==> config.mk <==
export PLATFORM = ihp-sg13g2
export DESIGN_NAME = pipe_stall_ctrl
export DESIGN_NICKNAME = d
export VERILOG_FILES = /design/src/rtl/pipe_ctrl_defs_pkg.sv /design/src/rtl/stall_perf_cnt.sv /design/src/rtl/pipe_stall_ctrl.sv
export SDC_FILE = /design/constraint.sdc
export NUM_CORES = 1
export LEC_CHECK = 0
export BUFFER_PORTS_ARGS = -buffer_cell sg13g2_buf_2
export CAP_MARGIN = 15
export CORE_AREA = 17 17 80 83
export CTS_BUF_LIST = sg13g2_buf_4 sg13g2_buf_8
export DETAILED_ROUTE_END_ITERATION = 7
export DIE_AREA = 0 0 97 100
export HOLD_SLACK_MARGIN = 0.02
export PLACE_DENSITY = 0.64
export SLEW_MARGIN = 20
export SYNTH_ARGS = -nofsm -noshare
export SYNTH_HDL_FRONTEND = slang
export SYNTH_SLANG_ARGS = --single-unit
==> constraint.sdc <==
create_clock -name clk -period 2.81 [get_ports clk]
set_input_delay 0.1405 -clock clk [delete_from_list [all_inputs] [get_ports clk]]
set_output_delay 0.1405 -clock clk [all_outputs]
set_load 0.05 [all_outputs]
==> src/rtl/pipe_ctrl_defs_pkg.sv <==
// Shared definitions for the pipeline stall/flush sequencer and the debug/trace unit:
// FSM state encodings and the default mul/div timeout.
package pipe_ctrl_defs_pkg;

    typedef enum logic [1:0] {
        ST_RUN       = 2'd0,
        ST_MD_WAIT   = 2'd1,
        ST_MEM_WAIT  = 2'd2,
        ST_EXC_DRAIN = 2'd3
    } pipe_state_e;

    localparam int unsigned MD_TIMEOUT_DEF = 64;
    localparam int unsigned DRAIN_W        = 3;
    localparam int unsigned PERF_W         = 32;

endpackage

==> src/rtl/stall_perf_cnt.sv <==
// Saturating stall-event counter; increments once per cycle while i_inc is high.
module stall_perf_cnt
    import pipe_ctrl_defs_pkg::*;
(
    input  logic              clk,
    input  logic              rst_n,
    input  logic              i_inc,
    output logic [PERF_W-1:0] o_cnt
);

    logic [PERF_W-1:0] r_cnt;

    always_ff @(posedge clk or negedge rst_n) begin
        if (!rst_n) begin
            r_cnt <= '0;
        end else if (i_inc && (r_cnt != {PERF_W{1'b1}})) begin
            r_cnt <= r_cnt + 1'b1;
        end
    end

    assign o_cnt = r_cnt;

endmodule

==> src/rtl/pipe_stall_ctrl.sv <==
// Central stall/flush sequencer for the 5-stage pipeline.
// Optional stall performance counters are built when STALL_PERF_CNT_EN is defined.
module pipe_stall_ctrl
    import pipe_ctrl_defs_pkg::*;
#(
    parameter int unsigned MD_TIMEOUT    = MD_TIMEOUT_DEF,
    parameter int unsigned EXC_DRAIN_CYC = 2,
    parameter int unsigned DELAY_SLOT    = 1
) (
    input  logic       clk,
    input  logic       rst_n,
    input  logic       load_use,
    input  logic       md_start_ex,
    input  logic       md_done,
    input  logic       mem_ready,
    input  logic       mem_access,
    input  logic       branch_taken,
    input  logic       exc_req_mem,
    input  logic       eret_mem,
    output logic       stall_if,
    output logic       stall_id,
    output logic       stall_ex,
    output logic       stall_mem,
    output logic       bubble_ex,
    output logic       bubble_wb,
    output logic       flush_id,
    output logic       flush_ex,
    output logic       flush_mem,
    output logic       pc_sel_exc,
    output logic       md_timeout_err,
    output logic [1:0] busy_state
`ifdef STALL_PERF_CNT_EN
    ,
    output logic [31:0] perf_load_stall,
    output logic [31:0] perf_md_stall,
    output logic [31:0] perf_mem_stall
`endif
);

    localparam int unsigned MD_CW = $clog2(MD_TIMEOUT + 1);

    pipe_state_e        r_state;
    pipe_state_e        w_state_nxt;
    logic [MD_CW-1:0]   r_md_cnt;
    logic [MD_CW-1:0]   w_md_cnt_nxt;
    logic [DRAIN_W-1:0] r_drain_cnt;
    logic [DRAIN_W-1:0] w_drain_cnt_nxt;
    logic               r_md_err;
    logic               w_md_err_nxt;

    always_ff @(posedge clk or negedge rst_n) begin
        if (!rst_n) begin
            r_state     <= ST_RUN;
            r_md_cnt    <= '0;
            r_drain_cnt <= '0;
            r_md_err    <= 1'b0;
        end else begin
            r_state     <= w_state_nxt;
            r_md_cnt    <= w_md_cnt_nxt;
            r_drain_cnt <= w_drain_cnt_nxt;
            r_md_err    <= w_md_err_nxt;
        end
    end

    // Outputs are decoded from current state and inputs; all forced low during reset.
    always_comb begin
        stall_if        = 1'b0;
        stall_id        = 1'b0;
        stall_ex        = 1'b0;
        stall_mem       = 1'b0;
        bubble_ex       = 1'b0;
        bubble_wb       = 1'b0;
        flush_id        = 1'b0;
        flush_ex        = 1'b0;
        flush_mem       = 1'b0;
        pc_sel_exc      = 1'b0;
        w_state_nxt     = r_state;
        w_md_cnt_nxt    = r_md_cnt;
        w_drain_cnt_nxt = r_drain_cnt;
        w_md_err_nxt    = r_md_err;

        if (!rst_n) begin
            w_state_nxt = ST_RUN;
        end else if (exc_req_mem || eret_mem) begin
            flush_id        = 1'b1;
            flush_ex        = 1'b1;
            flush_mem       = 1'b1;
            pc_sel_exc      = 1'b1;
            w_state_nxt     = ST_EXC_DRAIN;
            w_drain_cnt_nxt = DRAIN_W'(EXC_DRAIN_CYC - 1);
        end else begin
            case (r_state)
                ST_RUN: begin
                    if (mem_access && !mem_ready) begin
                        stall_if    = 1'b1;
                        stall_id    = 1'b1;
                        stall_ex    = 1'b1;
                        stall_mem   = 1'b1;
                        bubble_wb   = 1'b1;
                        w_state_nxt = ST_MEM_WAIT;
                    end else if (md_start_ex) begin
                        // A result already valid at issue needs no wait.
                        if (!md_done) begin
                            stall_if     = 1'b1;
                            stall_id     = 1'b1;
                            w_md_cnt_nxt = '0;
                            w_state_nxt  = ST_MD_WAIT;
                        end
                    end else if (load_use) begin
                        stall_if  = 1'b1;
                        stall_id  = 1'b1;
                        bubble_ex = 1'b1;
                    end else if (branch_taken && (DELAY_SLOT == 0)) begin
                        flush_id = 1'b1;
                    end
                end
                ST_MD_WAIT: begin
                    if (md_done) begin
                        w_state_nxt = ST_RUN;
                    end else begin
                        stall_if  = 1'b1;
                        stall_id  = 1'b1;
                        stall_ex  = 1'b1;
                        flush_mem = 1'b1;
                        if (r_md_cnt == MD_CW'(MD_TIMEOUT - 1)) begin
                            w_md_err_nxt = 1'b1;
                            w_state_nxt  = ST_RUN;
                        end else begin
                            w_md_cnt_nxt = r_md_cnt + 1'b1;
                        end
                    end
                end
                ST_MEM_WAIT: begin
                    if (mem_ready) begin
                        w_state_nxt = ST_RUN;
                    end else begin
                        stall_if  = 1'b1;
                        stall_id  = 1'b1;
                        stall_ex  = 1'b1;
                        stall_mem = 1'b1;
                        bubble_wb = 1'b1;
                    end
                end
                ST_EXC_DRAIN: begin
                    flush_id = 1'b1;
                    if (r_drain_cnt == '0) begin
                        w_state_nxt = ST_RUN;
                    end else begin
                        w_drain_cnt_nxt = r_drain_cnt - 1'b1;
                    end
                end
                default: w_state_nxt = ST_RUN;
            endcase
        end
    end

    assign md_timeout_err = r_md_err;
    assign busy_state     = r_state;

`ifdef STALL_PERF_CNT_EN
    // Each stall source has a unique output signature: bubble_ex only for load-use,
    // bubble_wb only for memory wait, a bare front-end stall otherwise for mul/div.
    logic w_load_stall;
    logic w_md_stall;
    logic w_mem_stall;

    assign w_load_stall = bubble_ex;
    assign w_mem_stall  = bubble_wb;
    assign w_md_stall   = stall_if && !bubble_ex && !bubble_wb;

    stall_perf_cnt u_perf_load (
        .clk   (clk),
        .rst_n (rst_n),
        .i_inc (w_load_stall),
        .o_cnt (perf_load_stall)
    );

    stall_perf_cnt u_perf_md (
        .clk   (clk),
        .rst_n (rst_n),
        .i_inc (w_md_stall),
        .o_cnt (perf_md_stall)
    );

    stall_perf_cnt u_perf_mem (
        .clk   (clk),
        .rst_n (rst_n),
        .i_inc (w_mem_stall),
        .o_cnt (perf_mem_stall)
    );
`endif

endmodule
==> impl_metrics.py, run 1 <==
metrics = {
    "timing": {
        "period_share_pct": 46.24,
        "drv_slew": 0,
        "fmax_mhz": 769.7,
        "fin_ws_ns": 1.511,
        "drv_fanout": 0,
        "setup_viol": 0,
        "hold_slack_ns": 0.1708,
        "final.setup.tns_ns": 0,
        "worst_slew_margin_rel_pct": 86.09,
        "min_period_ns": 1.299,
        "clock_skew_ns": 0.004144,
        "worst_slew_pin_slew_ns": 0.3487,
        "hold_viol_final": 0,
        "rsz0062_at_grt": "no",
    },
    "worst_setup_path": {
        "path_cells": "nor2b_1 > nand2b_1 > a21oi_1 > a21o_1 > buf_2",
        "crit_slowest_cell": "nor2b_1",
        "critPathMaxFanout": 5,
        "critPathLaunchType": "flop",
        "crit_start": "busy_state[0]",
        "r2r_start": "busy_state[1]",
        "max_stage_delay_ns": 0.24,
        "worst_setup_path_end_kind": "output pin",
        "crit_required_ns": 2.67,
        "cp.arrival_ns": 1.16,
        "criticalPathCategory": "reg2out",
    },
    "synthesis": {
        "ys_warn_count": 1,
        "syn_avg_cell_area_sq_um": 14.11,
        "yosysSeqAreaShare_pct": 41.79,
        "synth_top_area_share_pct": 41.79,
        "ys_types": 27,
        "ys_ff_latch": 13,
        "synth.area.top_cells": "dfrbpq_1, a21oi_1, nand2b_1",
        "yosysTopAreaCell": "dfrbpq_1",
        "synthCells": 108,
        "syn-num-nets": 118,
        "syn_area_sq_um": 1524,
    },
    "die": {
        "start_util_pct": 40.38,
        "std_cell_rows": 16,
        "taps": 0,
        "die_area_sq_um": 9700,
        "io_pins": 23,
        "die_x_microns": 97,
        "core-area_sq_um": 3774,
        "chipHeight_microns": 100,
    },
    "routing": {
        "drc": 0,
        "drt_iter0_markers": 84,
        "wl_per_cell_microns": 22.25,
        "postRouteAntennaNets": 0,
        "viasPerCell": 6.045,
        "vias": 798,
        "first_pass_iters": 4,
        "routed_wirelength_mm": 2.937,
    },
    "placement": {
        "dp_hpwl_mm": 2.339,
        "gp_congestion": 0.4946,
        "placed_cell_area_sq_um": 1700,
        "dp_worst_setup_slack_ns": 1.629,
        "portBuffers": 21,
    },
    "power_and_ir_drop": {
        "power_density_nw_per_um2": 276.5,
        "leakagePower_nw": 132.6,
        "peakVddDrop_mv": 1.260,
    },
    "run_status": {
        "status": "finished, final reports clean",
    },
    "final_layout": {
        "multi_input_area_sq_um": 776.6,
        "mostFrequentLayoutCells": "buf_2, a21oi_1, dfrbpq_1, inv_1, nor2_1",
        "nNetsFinal": 143,
        "post-route-util_pct": 46.35,
        "regArea_sq_um": 636.9,
        "syn2layout_area_growth_pct": 14.76,
        "drive_gt1_share_pct": 20.45,
        "insertedDiodeCount": 0,
        "fill_cells": 232,
        "mostFrequentLayoutCell": "buf_2",
        "finalInstanceArea_sq_um": 1749,
    },
    "flow_run": {
        "cap_violations": 0,
    },
    "clock_tree": {
        "cts_max_level": 1,
        "cts_setup_buffers": 0,
        "cts_made_buffers": 3,
        "cts_sinks": 13,
        "cts_resized": 0,
        "insertion_delay_ns": 0.18,
        "cts_hold_buffers": 0,
        "cts.clk_slew.worst_paths_ns": 0.05,
        "cts_root_buf": "buf_4",
        "cts_max_path_buffers": 2,
        "cts_tree": "done",
    },
    "min_path": {
        "hold_path_class": "in2async",
    },
    "global_routing": {
        "grtUsageTotal_pct": 4.636,
        "grt_pass1_wl_mm": 4.946,
        "grt_pass1_vias": 846,
        "grt_max_degree": 9,
        "overflow": 0,
        "antenna_found_initial": 0,
    },
}
## registers in the layout, indices dropped and copies added (netlist names)
name            cells
busy_state          2
r_drain_cnt         3
md_timeout_err      1
r_md_cnt            7
## synthesized netlist by cell type
library cell / instances
a21o_1: 1
a21oi_1: 14
a221oi_1: 3
a22oi_1: 3
and2_1: 2
and3_1: 2
and4_1: 2
buf_1: 5
buf_4: 1
dfrbpq_1: 13
inv_1: 11
nand2_1: 4
nand2b_1: 9
nand2b_2: 1
nand3_1: 2
nand3b_1: 1
nand4_1: 5
nor2_1: 10
nor2b_1: 1
nor3_1: 3
nor4_1: 2
nor4_2: 1
o21ai_1: 6
or2_1: 3
or3_1: 1
or4_1: 1
or4_2: 1
## through the flow
| stage | instances | total power [W] |
|---|---|---|
| 2_1_floorplan | 108 | 0.0003764 |
| 3_3_place_gp | 128 | 0.0004033 |
| 3_5_place_dp | 128 | 0.0004061 |
| 4_1_cts | 132 | 0.0004851 |
| 5_1_grt | 132 | 0.0005067 |
| 6_report | 132 | 0.0004837 |
## worst paths after layout
kind                             endpoint  slack, ns  cells past startpoint
max                              stall_if       1.51                      5
min                         busy_state[1]       0.17                      1
max reg2reg                 busy_state[0]       1.61                      5
min reg2reg                   r_md_cnt[6]       0.29                      2
max in group asynchronous  md_timeout_err       2.37                      2
min in group clk            busy_state[0]       0.19                      3
## final cells by class
type	count	area share (%)
clock inverters	1	0.3112
multi-input cells	78	44.40
clock buffers	3	2.490
flip-flops and latches	13	36.41
repair buffers	26	12.97
inverters	11	3.423
## kinds of logic (layout without fill, tap and decap cells)
group                  count (synthesis)  in the layout  synth area share [%]
AOI/OAI and AO/OA                     27             27                 17.73
buffers and inverters                 17             41                 7.262
DFF                                   13             13                 41.79
and+or+nand+nor                       51             51                 33.22
## critical path: cells and delay by family, from the launching register on
family / cells / cell delay, ns
compound gates: 2 / 0.23
buf+inv: 1 / 0.15
flops: 1 / 0.21
simple gates: 2 / 0.39
## layer usage
layer	GRT usage [%]	part of all wire [%]	routed length, microns
Metal2	12.04	55	1619
Metal3	7.102	43	1266
Metal4	0.1598	1.7	51
Metal5	0	0	0
## power breakdown
part / internal, W / switching, W
clock network: 0.0000405 / 0.0000395
registers: 0.000294 / 0.0000208
logic: 0.0000325 / 0.0000560
No activity file was read; power rests on OpenSTA's default activity.
==> inputs of run 2 (changes only) <==
--- a/config.mk
+++ b/config.mk
@@ -5,6 +5,7 @@
 export SDC_FILE = /design/constraint.sdc
 export NUM_CORES = 1
 export LEC_CHECK = 0
+export ABC_AREA = 1
 export BUFFER_PORTS_ARGS = -buffer_cell sg13g2_buf_2
 export CAP_MARGIN = 15
 export CORE_AREA = 17 17 80 83
@@ -12,7 +13,7 @@
 export DETAILED_ROUTE_END_ITERATION = 7
 export DIE_AREA = 0 0 97 100
 export HOLD_SLACK_MARGIN = 0.02
-export PLACE_DENSITY = 0.64
+export PLACE_DENSITY = 0.67
 export SLEW_MARGIN = 20
 export SYNTH_ARGS = -nofsm -noshare
 export SYNTH_HDL_FRONTEND = slang
==> constraint.sdc (replaced) <==
create_clock -name clk -period 1.1 [get_ports clk]
set_input_delay 0.055 -clock clk [delete_from_list [all_inputs] [get_ports clk]]
set_output_delay 0.055 -clock clk [all_outputs]
set_load 0.05 [all_outputs]
==> impl_metrics.py, run 2 <==
metrics = {
    "routing": {
        "wl_per_cell_microns": 19.96,
        "dr_wl_metal4_microns": 116,
        "drt_iter0_markers": 75,
        "vias": 907,
        "wl_metal2_mm": 1.892,
        "viasPerCell": 5.564,
        "routed_wirelength_mm": 3.253,
        "routed-wl-metal3_mm": 1.244,
        "first_pass_iters": 4,
        "drc": 0,
        "postRouteAntennaNets": 0,
    },
    "worst_setup_path": {
        "critPathMaxFanout": 5,
        "worst_setup_path_end_kind": "output pin",
        "critPathLaunchType": "flop",
        "crit_top_cell": "inv_1",
        "crit_required_ns": 1.04,
        "cp.arrival_ns": 0.98,
        "crit_slowest_cell": "dfrbpq_2",
        "criticalPathCategory": "reg2out",
        "path_cells": "inv_1 > nand3_1 > inv_1 > nor3_2 > a21oi_2 > buf_4",
        "max_stage_delay_ns": 0.22,
    },
    "global_routing": {
        "antenna_found_initial": 0,
        "overflow": 0,
        "grt.metal2_usage_pct": 12.89,
        "use_metal3_pct": 6.570,
        "grtUsageTotal_pct": 4.624,
        "grt_util_metal4_pct": 0,
        "grt_max_degree": 9,
        "grt_pass1_wl_mm": 4.939,
        "busiest_layer": "Metal2",
        "grt_pass1_vias": 850,
    },
    "die": {
        "std_cell_rows": 16,
        "start_util_pct": 40.24,
        "io_pins": 23,
        "core-area_sq_um": 3774,
        "die_x_microns": 97,
        "chipHeight_microns": 100,
        "die_area_sq_um": 9700,
        "taps": 0,
    },
    "run_status": {
        "status": "finished, final reports clean",
    },
    "synthesis": {
        "ys_types": 18,
        "synth_common_cells": "nand2_1, inv_1, nor2_1, dfrbpq_1, a21oi_1",
        "synthCells": 121,
        "syn_avg_cell_area_sq_um": 12.55,
        "ys_warn_count": 1,
        "syn-num-nets": 131,
        "syn_area_sq_um": 1519,
        "yosysMostFrequentCell": "nand2_1",
        "ys_ff_latch": 13,
        "synth_top_area_share_pct": 41.94,
        "synth.area.top_cells": "dfrbpq_1, nand2_1, inv_1",
        "yosysSeqAreaShare_pct": 41.94,
        "yosysTopAreaCell": "dfrbpq_1",
        "ys.flop_type": "dfrbpq_1",
    },
    "timing": {
        "hold_slack_ns": 0.1948,
        "clock_skew_ns": 0.004022,
        "drv_slew": 0,
        "hold_viol_final": 0,
        "worst_slew_pin_slew_ns": 0.2290,
        "setup_viol": 0,
        "worst_slew_margin_rel_pct": 90.87,
        "fin_ws_ns": 0.06023,
        "period_share_pct": 94.52,
        "min_period_ns": 1.040,
        "fmax_mhz": 961.8,
        "drv_fanout": 0,
        "rsz0062_at_grt": "yes",
        "final.setup.tns_ns": 0,
    },
    "power_and_ir_drop": {
        "power.share.clock_pct": 19.0,
        "intPower_w": 0.0008442,
        "comb_power_share_pct": 16.9,
        "leakagePower_nw": 118.1,
        "switching_share_pct": 22.31,
        "power_density_nw_per_um2": 554.1,
        "peakVddDrop_mv": 4.678,
        "p_seq_share_pct": 64.1,
        "p_total_w": 0.001087,
        "p_switching_w": 0.0002424,
    },
    "final_layout": {
        "syn2layout_area_growth_pct": 29.15,
        "mostFrequentLayoutCell": "nand2_1",
        "drive_gt1_share_pct": 28.83,
        "largest_register_ffs": 7,
        "fill_cells": 241,
        "regArea_sq_um": 645.9,
        "insertedDiodeCount": 0,
        "mostFrequentLayoutCells": "nand2_1, inv_1, buf_2, buf_1, nor2_1",
        "largest-register": "r_md_cnt",
        "nNetsFinal": 174,
        "multi_input_area_sq_um": 802.0,
    },
    "clock_tree": {
        "cts_hold_buffers": 0,
        "insertion_delay_ns": 0.18,
        "cts_sinks": 13,
        "cts_made_buffers": 3,
        "cts.clk_slew.worst_paths_ns": 0.05,
        "cts_max_path_buffers": 2,
        "cts_root_buf": "buf_4",
        "cts_max_level": 1,
        "cts_tree": "done",
    },
    "placement": {
        "gp_congestion": 0.5150,
        "portBuffers": 21,
        "dp_worst_setup_slack_ns": 0.07071,
        "dp_hpwl_mm": 2.405,
    },
    "min_path": {
        "hold_path_class": "in2reg",
    },
    "flow_run": {
        "cap_violations": 0,
    },
}
==> run 2: changes by cell type in the layout (fill, tap and decap cells not counted), sizes merged, moves of 3 or more <==
cell and change:
nor2 +5, a22oi -3, a21oi -4, nand3 +6
nand2b -7, buf +15, nand2 +27, a221oi -3
inv +8, or2 -3
==> run 2: path summary, 6_finish.rpt <==
| check | startpoint | to | slack, ns | cells after the start |
|---|---|---|---|---|
| min in group asynchronous | rst_n | busy_state[0] | 0.28 | 2 |
| hold / removal | rst_n | r_md_cnt[1] | 0.19 | 5 |
| setup reg to reg | r_md_cnt[1] | r_md_cnt[3] | 0.08 | 7 |
| hold reg to reg | r_drain_cnt[2] | r_drain_cnt[2] | 0.29 | 2 |
| max in group asynchronous | rst_n | r_md_cnt[0] | 0.52 | 3 |
| setup / recovery | busy_state[0] | stall_id | 0.06 | 6 |
==> run 2: final cells by class <==
| class | count | share of cell area (%) |
|---|---|---|
| timing repair buffer | 41 | 18.41 |
| sequential | 13 | 32.93 |
| clock buffer | 3 | 2.220 |
| inverter | 19 | 5.273 |
| clock inverter | 1 | 0.2775 |
| multi-input combinational | 86 | 40.89 |
==> run 2: metal layers <==
| metal | up-vias | part of all wire [%] |
|---|---|---|
| Metal4 | 0 | 3.6 |
| Metal5 | - | 0 |
| Metal1 | 482 | - |
| Metal3 | 26 | 38 |
| Metal2 | 399 | 58 |
==> run 2: what timing repair did <==
action,CTS,global route
pin swaps,0,6
endpoints found under the setup margin,2,13
setup buffers,0,12
resized for setup,0,12
hold endpoints to repair,0,0
==> run 2: critical path: cells and delay by family (launching register included) <==
kind	cells	cell delay, ns
flip-flops	1	0.22
AND/OR/NAND/NOR	2	0.17
buffers and inverters	3	0.31
AO/OA/AOI/OAI	1	0.10
==> run 2: power groups by stage <==
| stage | Sequential, W | Combinational [W] | Clock [W] |
|---|---|---|---|
| 4_1_cts | 0.000698 | 0.000167 | 0.000211 |
| 2_1_floorplan | 0.000713 | 0.000103 | 0 |
| 3_3_place_gp | 0.000706 | 0.000163 | 0 |
| 5_1_grt | 0.000698 | 0.000202 | 0.000233 |
| 6_report | 0.000696 | 0.000184 | 0.000207 |
| 3_5_place_dp | 0.000707 | 0.000166 | 0 |
==> run 2: per-stage QoR <==
stage               utilization [%]  cell area (sq um)  cells
global placement              47.07               1776    147
global route                  51.97               1961    163
detailed placement            47.07               1776    147
CTS                           48.37               1825    151
floorplan                         -               1557    121
finish                        51.97               1961    163
==> run 2: logic make-up after synthesis <==
logic type	after synthesis	share of synthesized area [%]
AO/OA/AOI/OAI	16	9.558
XOR/XNOR	2	1.912
buffers and inverters	22	8.244
flip-flops	13	41.94
AND/OR/NAND/NOR	68	38.35
==> inputs of run 3 (changes only) <==
--- a/config.mk
+++ b/config.mk
@@ -13,7 +13,7 @@
 export DETAILED_ROUTE_END_ITERATION = 7
 export DIE_AREA = 0 0 97 100
 export HOLD_SLACK_MARGIN = 0.02
-export PLACE_DENSITY = 0.67
+export PLACE_DENSITY_LB_ADDON = 0.12
 export SLEW_MARGIN = 20
 export SYNTH_ARGS = -nofsm -noshare
 export SYNTH_HDL_FRONTEND = slang
==> impl_metrics.py, run 3 (synthesis gave the netlist of run 2 again) <==
metrics = {
    "clock_tree": {
        "cts_tree": "done",
        "cts_sinks": 13,
        "cts_max_level": 1,
        "insertion_delay_ns": 0.18,
        "cts_made_buffers": 3,
        "cts_hold_buffers": 0,
        "cts_root_buf": "buf_4",
        "cts_max_path_buffers": 2,
        "cts.clk_slew.worst_paths_ns": 0.05,
    },
    "timing": {
        "min_period_ns": 1.040,
        "fmax_mhz": 961.8,
        "drv_fanout": 0,
        "worst_slew_margin_rel_pct": 91.17,
        "worst_slew_pin_slew_ns": 0.2214,
        "hold_viol_final": 0,
        "setup_viol": 0,
        "period_share_pct": 94.52,
        "fin_ws_ns": 0.06031,
        "clock_skew_ns": 0.007679,
        "drv_slew": 0,
    },
    "global_routing": {
        "busiest_layer": "Metal2",
        "grt_pass1_wl_mm": 4.939,
        "grt_pass1_vias": 830,
        "overflow": 0,
        "use_metal3_pct": 6.229,
        "antenna_found_initial": 0,
        "grt_util_metal4_pct": 0,
        "grt_max_degree": 9,
        "grt.metal2_usage_pct": 13.53,
        "grtUsageTotal_pct": 4.658,
    },
    "routing": {
        "first_pass_iters": 4,
        "wl_per_cell_microns": 19.17,
        "drc": 0,
        "viasPerCell": 5.376,
        "drt_iter0_markers": 40,
        "routed_wirelength_mm": 3.009,
        "vias": 844,
        "postRouteAntennaNets": 0,
    },
    "run_status": {
        "status": "finished, final reports clean",
    },
    "power_and_ir_drop": {
        "p_switching_w": 0.0002368,
        "leakagePower_nw": 120.0,
        "intPower_w": 0.0008438,
        "p_seq_share_pct": 64.7,
        "power_density_nw_per_um2": 565.6,
        "comb_power_share_pct": 16.5,
        "power.share.clock_pct": 18.9,
        "peakVddDrop_mv": 4.149,
        "switching_share_pct": 21.91,
    },
    "die": {
        "die_x_microns": 97,
        "core-area_sq_um": 3774,
        "die_area_sq_um": 9700,
        "chipHeight_microns": 100,
        "taps": 0,
        "start_util_pct": 40.24,
        "io_pins": 23,
        "std_cell_rows": 16,
    },
    "final_layout": {
        "syn2layout_area_growth_pct": 25.81,
        "drive_gt1_share_pct": 29.30,
        "nNetsFinal": 168,
        "post-route-util_pct": 50.63,
        "largest-register": "r_md_cnt",
        "mostFrequentLayoutCells": "nand2_1, inv_1, buf_2, buf_1, nor2_1",
        "mostFrequentLayoutCell": "nand2_1",
        "fill_cells": 252,
        "insertedDiodeCount": 0,
        "largest_register_ffs": 7,
        "final_cell_count_no_fill": 157,
    },
    "worst_setup_path": {
        "critPathMaxFanout": 5,
        "cp.arrival_ns": 0.98,
        "worst_setup_path_end_kind": "output pin",
        "criticalPathCategory": "reg2out",
        "crit_required_ns": 1.04,
        "critPathLaunchType": "flop",
    },
    "placement": {
        "place_inst": 148,
        "dp_hpwl_mm": 2.345,
        "gp_congestion": 0.4788,
        "dp_worst_setup_slack_ns": 0.07652,
        "portBuffers": 21,
    },
    "min_path": {
        "hold_path_class": "in2reg",
    },
    "flow_run": {
        "cap_violations": 0,
    },
}
[run 3: cell types whose count changed in the layout (fill, tap and decap cells not counted), sizes merged]
cell,previous run,this run
buf,44,38
[run 3: power groups by stage]
stage | combinational, W | sequential (W) | clock, W
after floorplan | 0.000103 | 0.000713 | 0
after global placement | 0.000164 | 0.000708 | 0
after detailed placement | 0.000165 | 0.000709 | 0
after CTS | 0.000165 | 0.000700 | 0.000214
after global routing | 0.000197 | 0.000701 | 0.000237
final | 0.000178 | 0.000699 | 0.000204
[run 3: layer usage]
layer	part of all wire [%]	wire length [microns]
Metal2	59	1781
Metal3	38	1145
Metal4	2.7	82
Metal5	0	0
[run 3: critical path, cell delays in order, from the launching register on]
cell and delay, ns:
dfrbpq_2 0.22, inv_1 0.08, nand3_1 0.14, inv_1 0.09, nor3_2 0.05, a21oi_2 0.07, buf_4 0.14
[run 3: through the flow]
| step | setup TNS (ns) | hold slack (ns) | area [sq um] | power, W |
|---|---|---|---|---|
| finish | 0 | 0.1731 | 1911 | 0.001081 |
| global route | -0.1854 | 0.1984 | 1911 | 0.001135 |
| CTS | -0.02578 | 0.1688 | 1833 | 0.001079 |
| detailed placement | 0 | 0.2623 | 1784 | 0.0008734 |
| global placement | 0 | 0.2668 | 1784 | 0.0008717 |
| floorplan | -0.03726 | 0.1520 | 1557 | 0.0008166 |
[run 3: area by class of cell]
cell class,instances,area [sq um],share of cell area (%)
clock buffer,3,43.55,2.279
inverter,19,103.4,5.413
multi-input combinational,86,802.0,41.98
clock inverter,1,5.443,0.2849
timing repair buffer,35,312.1,16.33
sequential,13,644.1,33.71
[run 3: worst paths after layout]
kind | from | endpoint | slack (ns) | cells after the start
worst max-delay path | busy_state[0] | stall_if | 0.06 | 6
worst min-delay path | rst_n | r_drain_cnt[2] | 0.17 | 4
worst max register to register | r_md_cnt[2] | r_md_cnt[4] | 0.07 | 6
worst min register to register | r_drain_cnt[2] | r_drain_cnt[2] | 0.28 | 2
max in group asynchronous | rst_n | r_drain_cnt[2] | 0.53 | 3
min in group asynchronous | rst_n | busy_state[1] | 0.28 | 2
[run 3: what timing repair did]
action,4_1_cts,5_1_grt
gates cloned,0,0
setup endpoints to repair,2,13
setup buffers,0,5
pin swaps,0,4
gates resized for setup,0,11
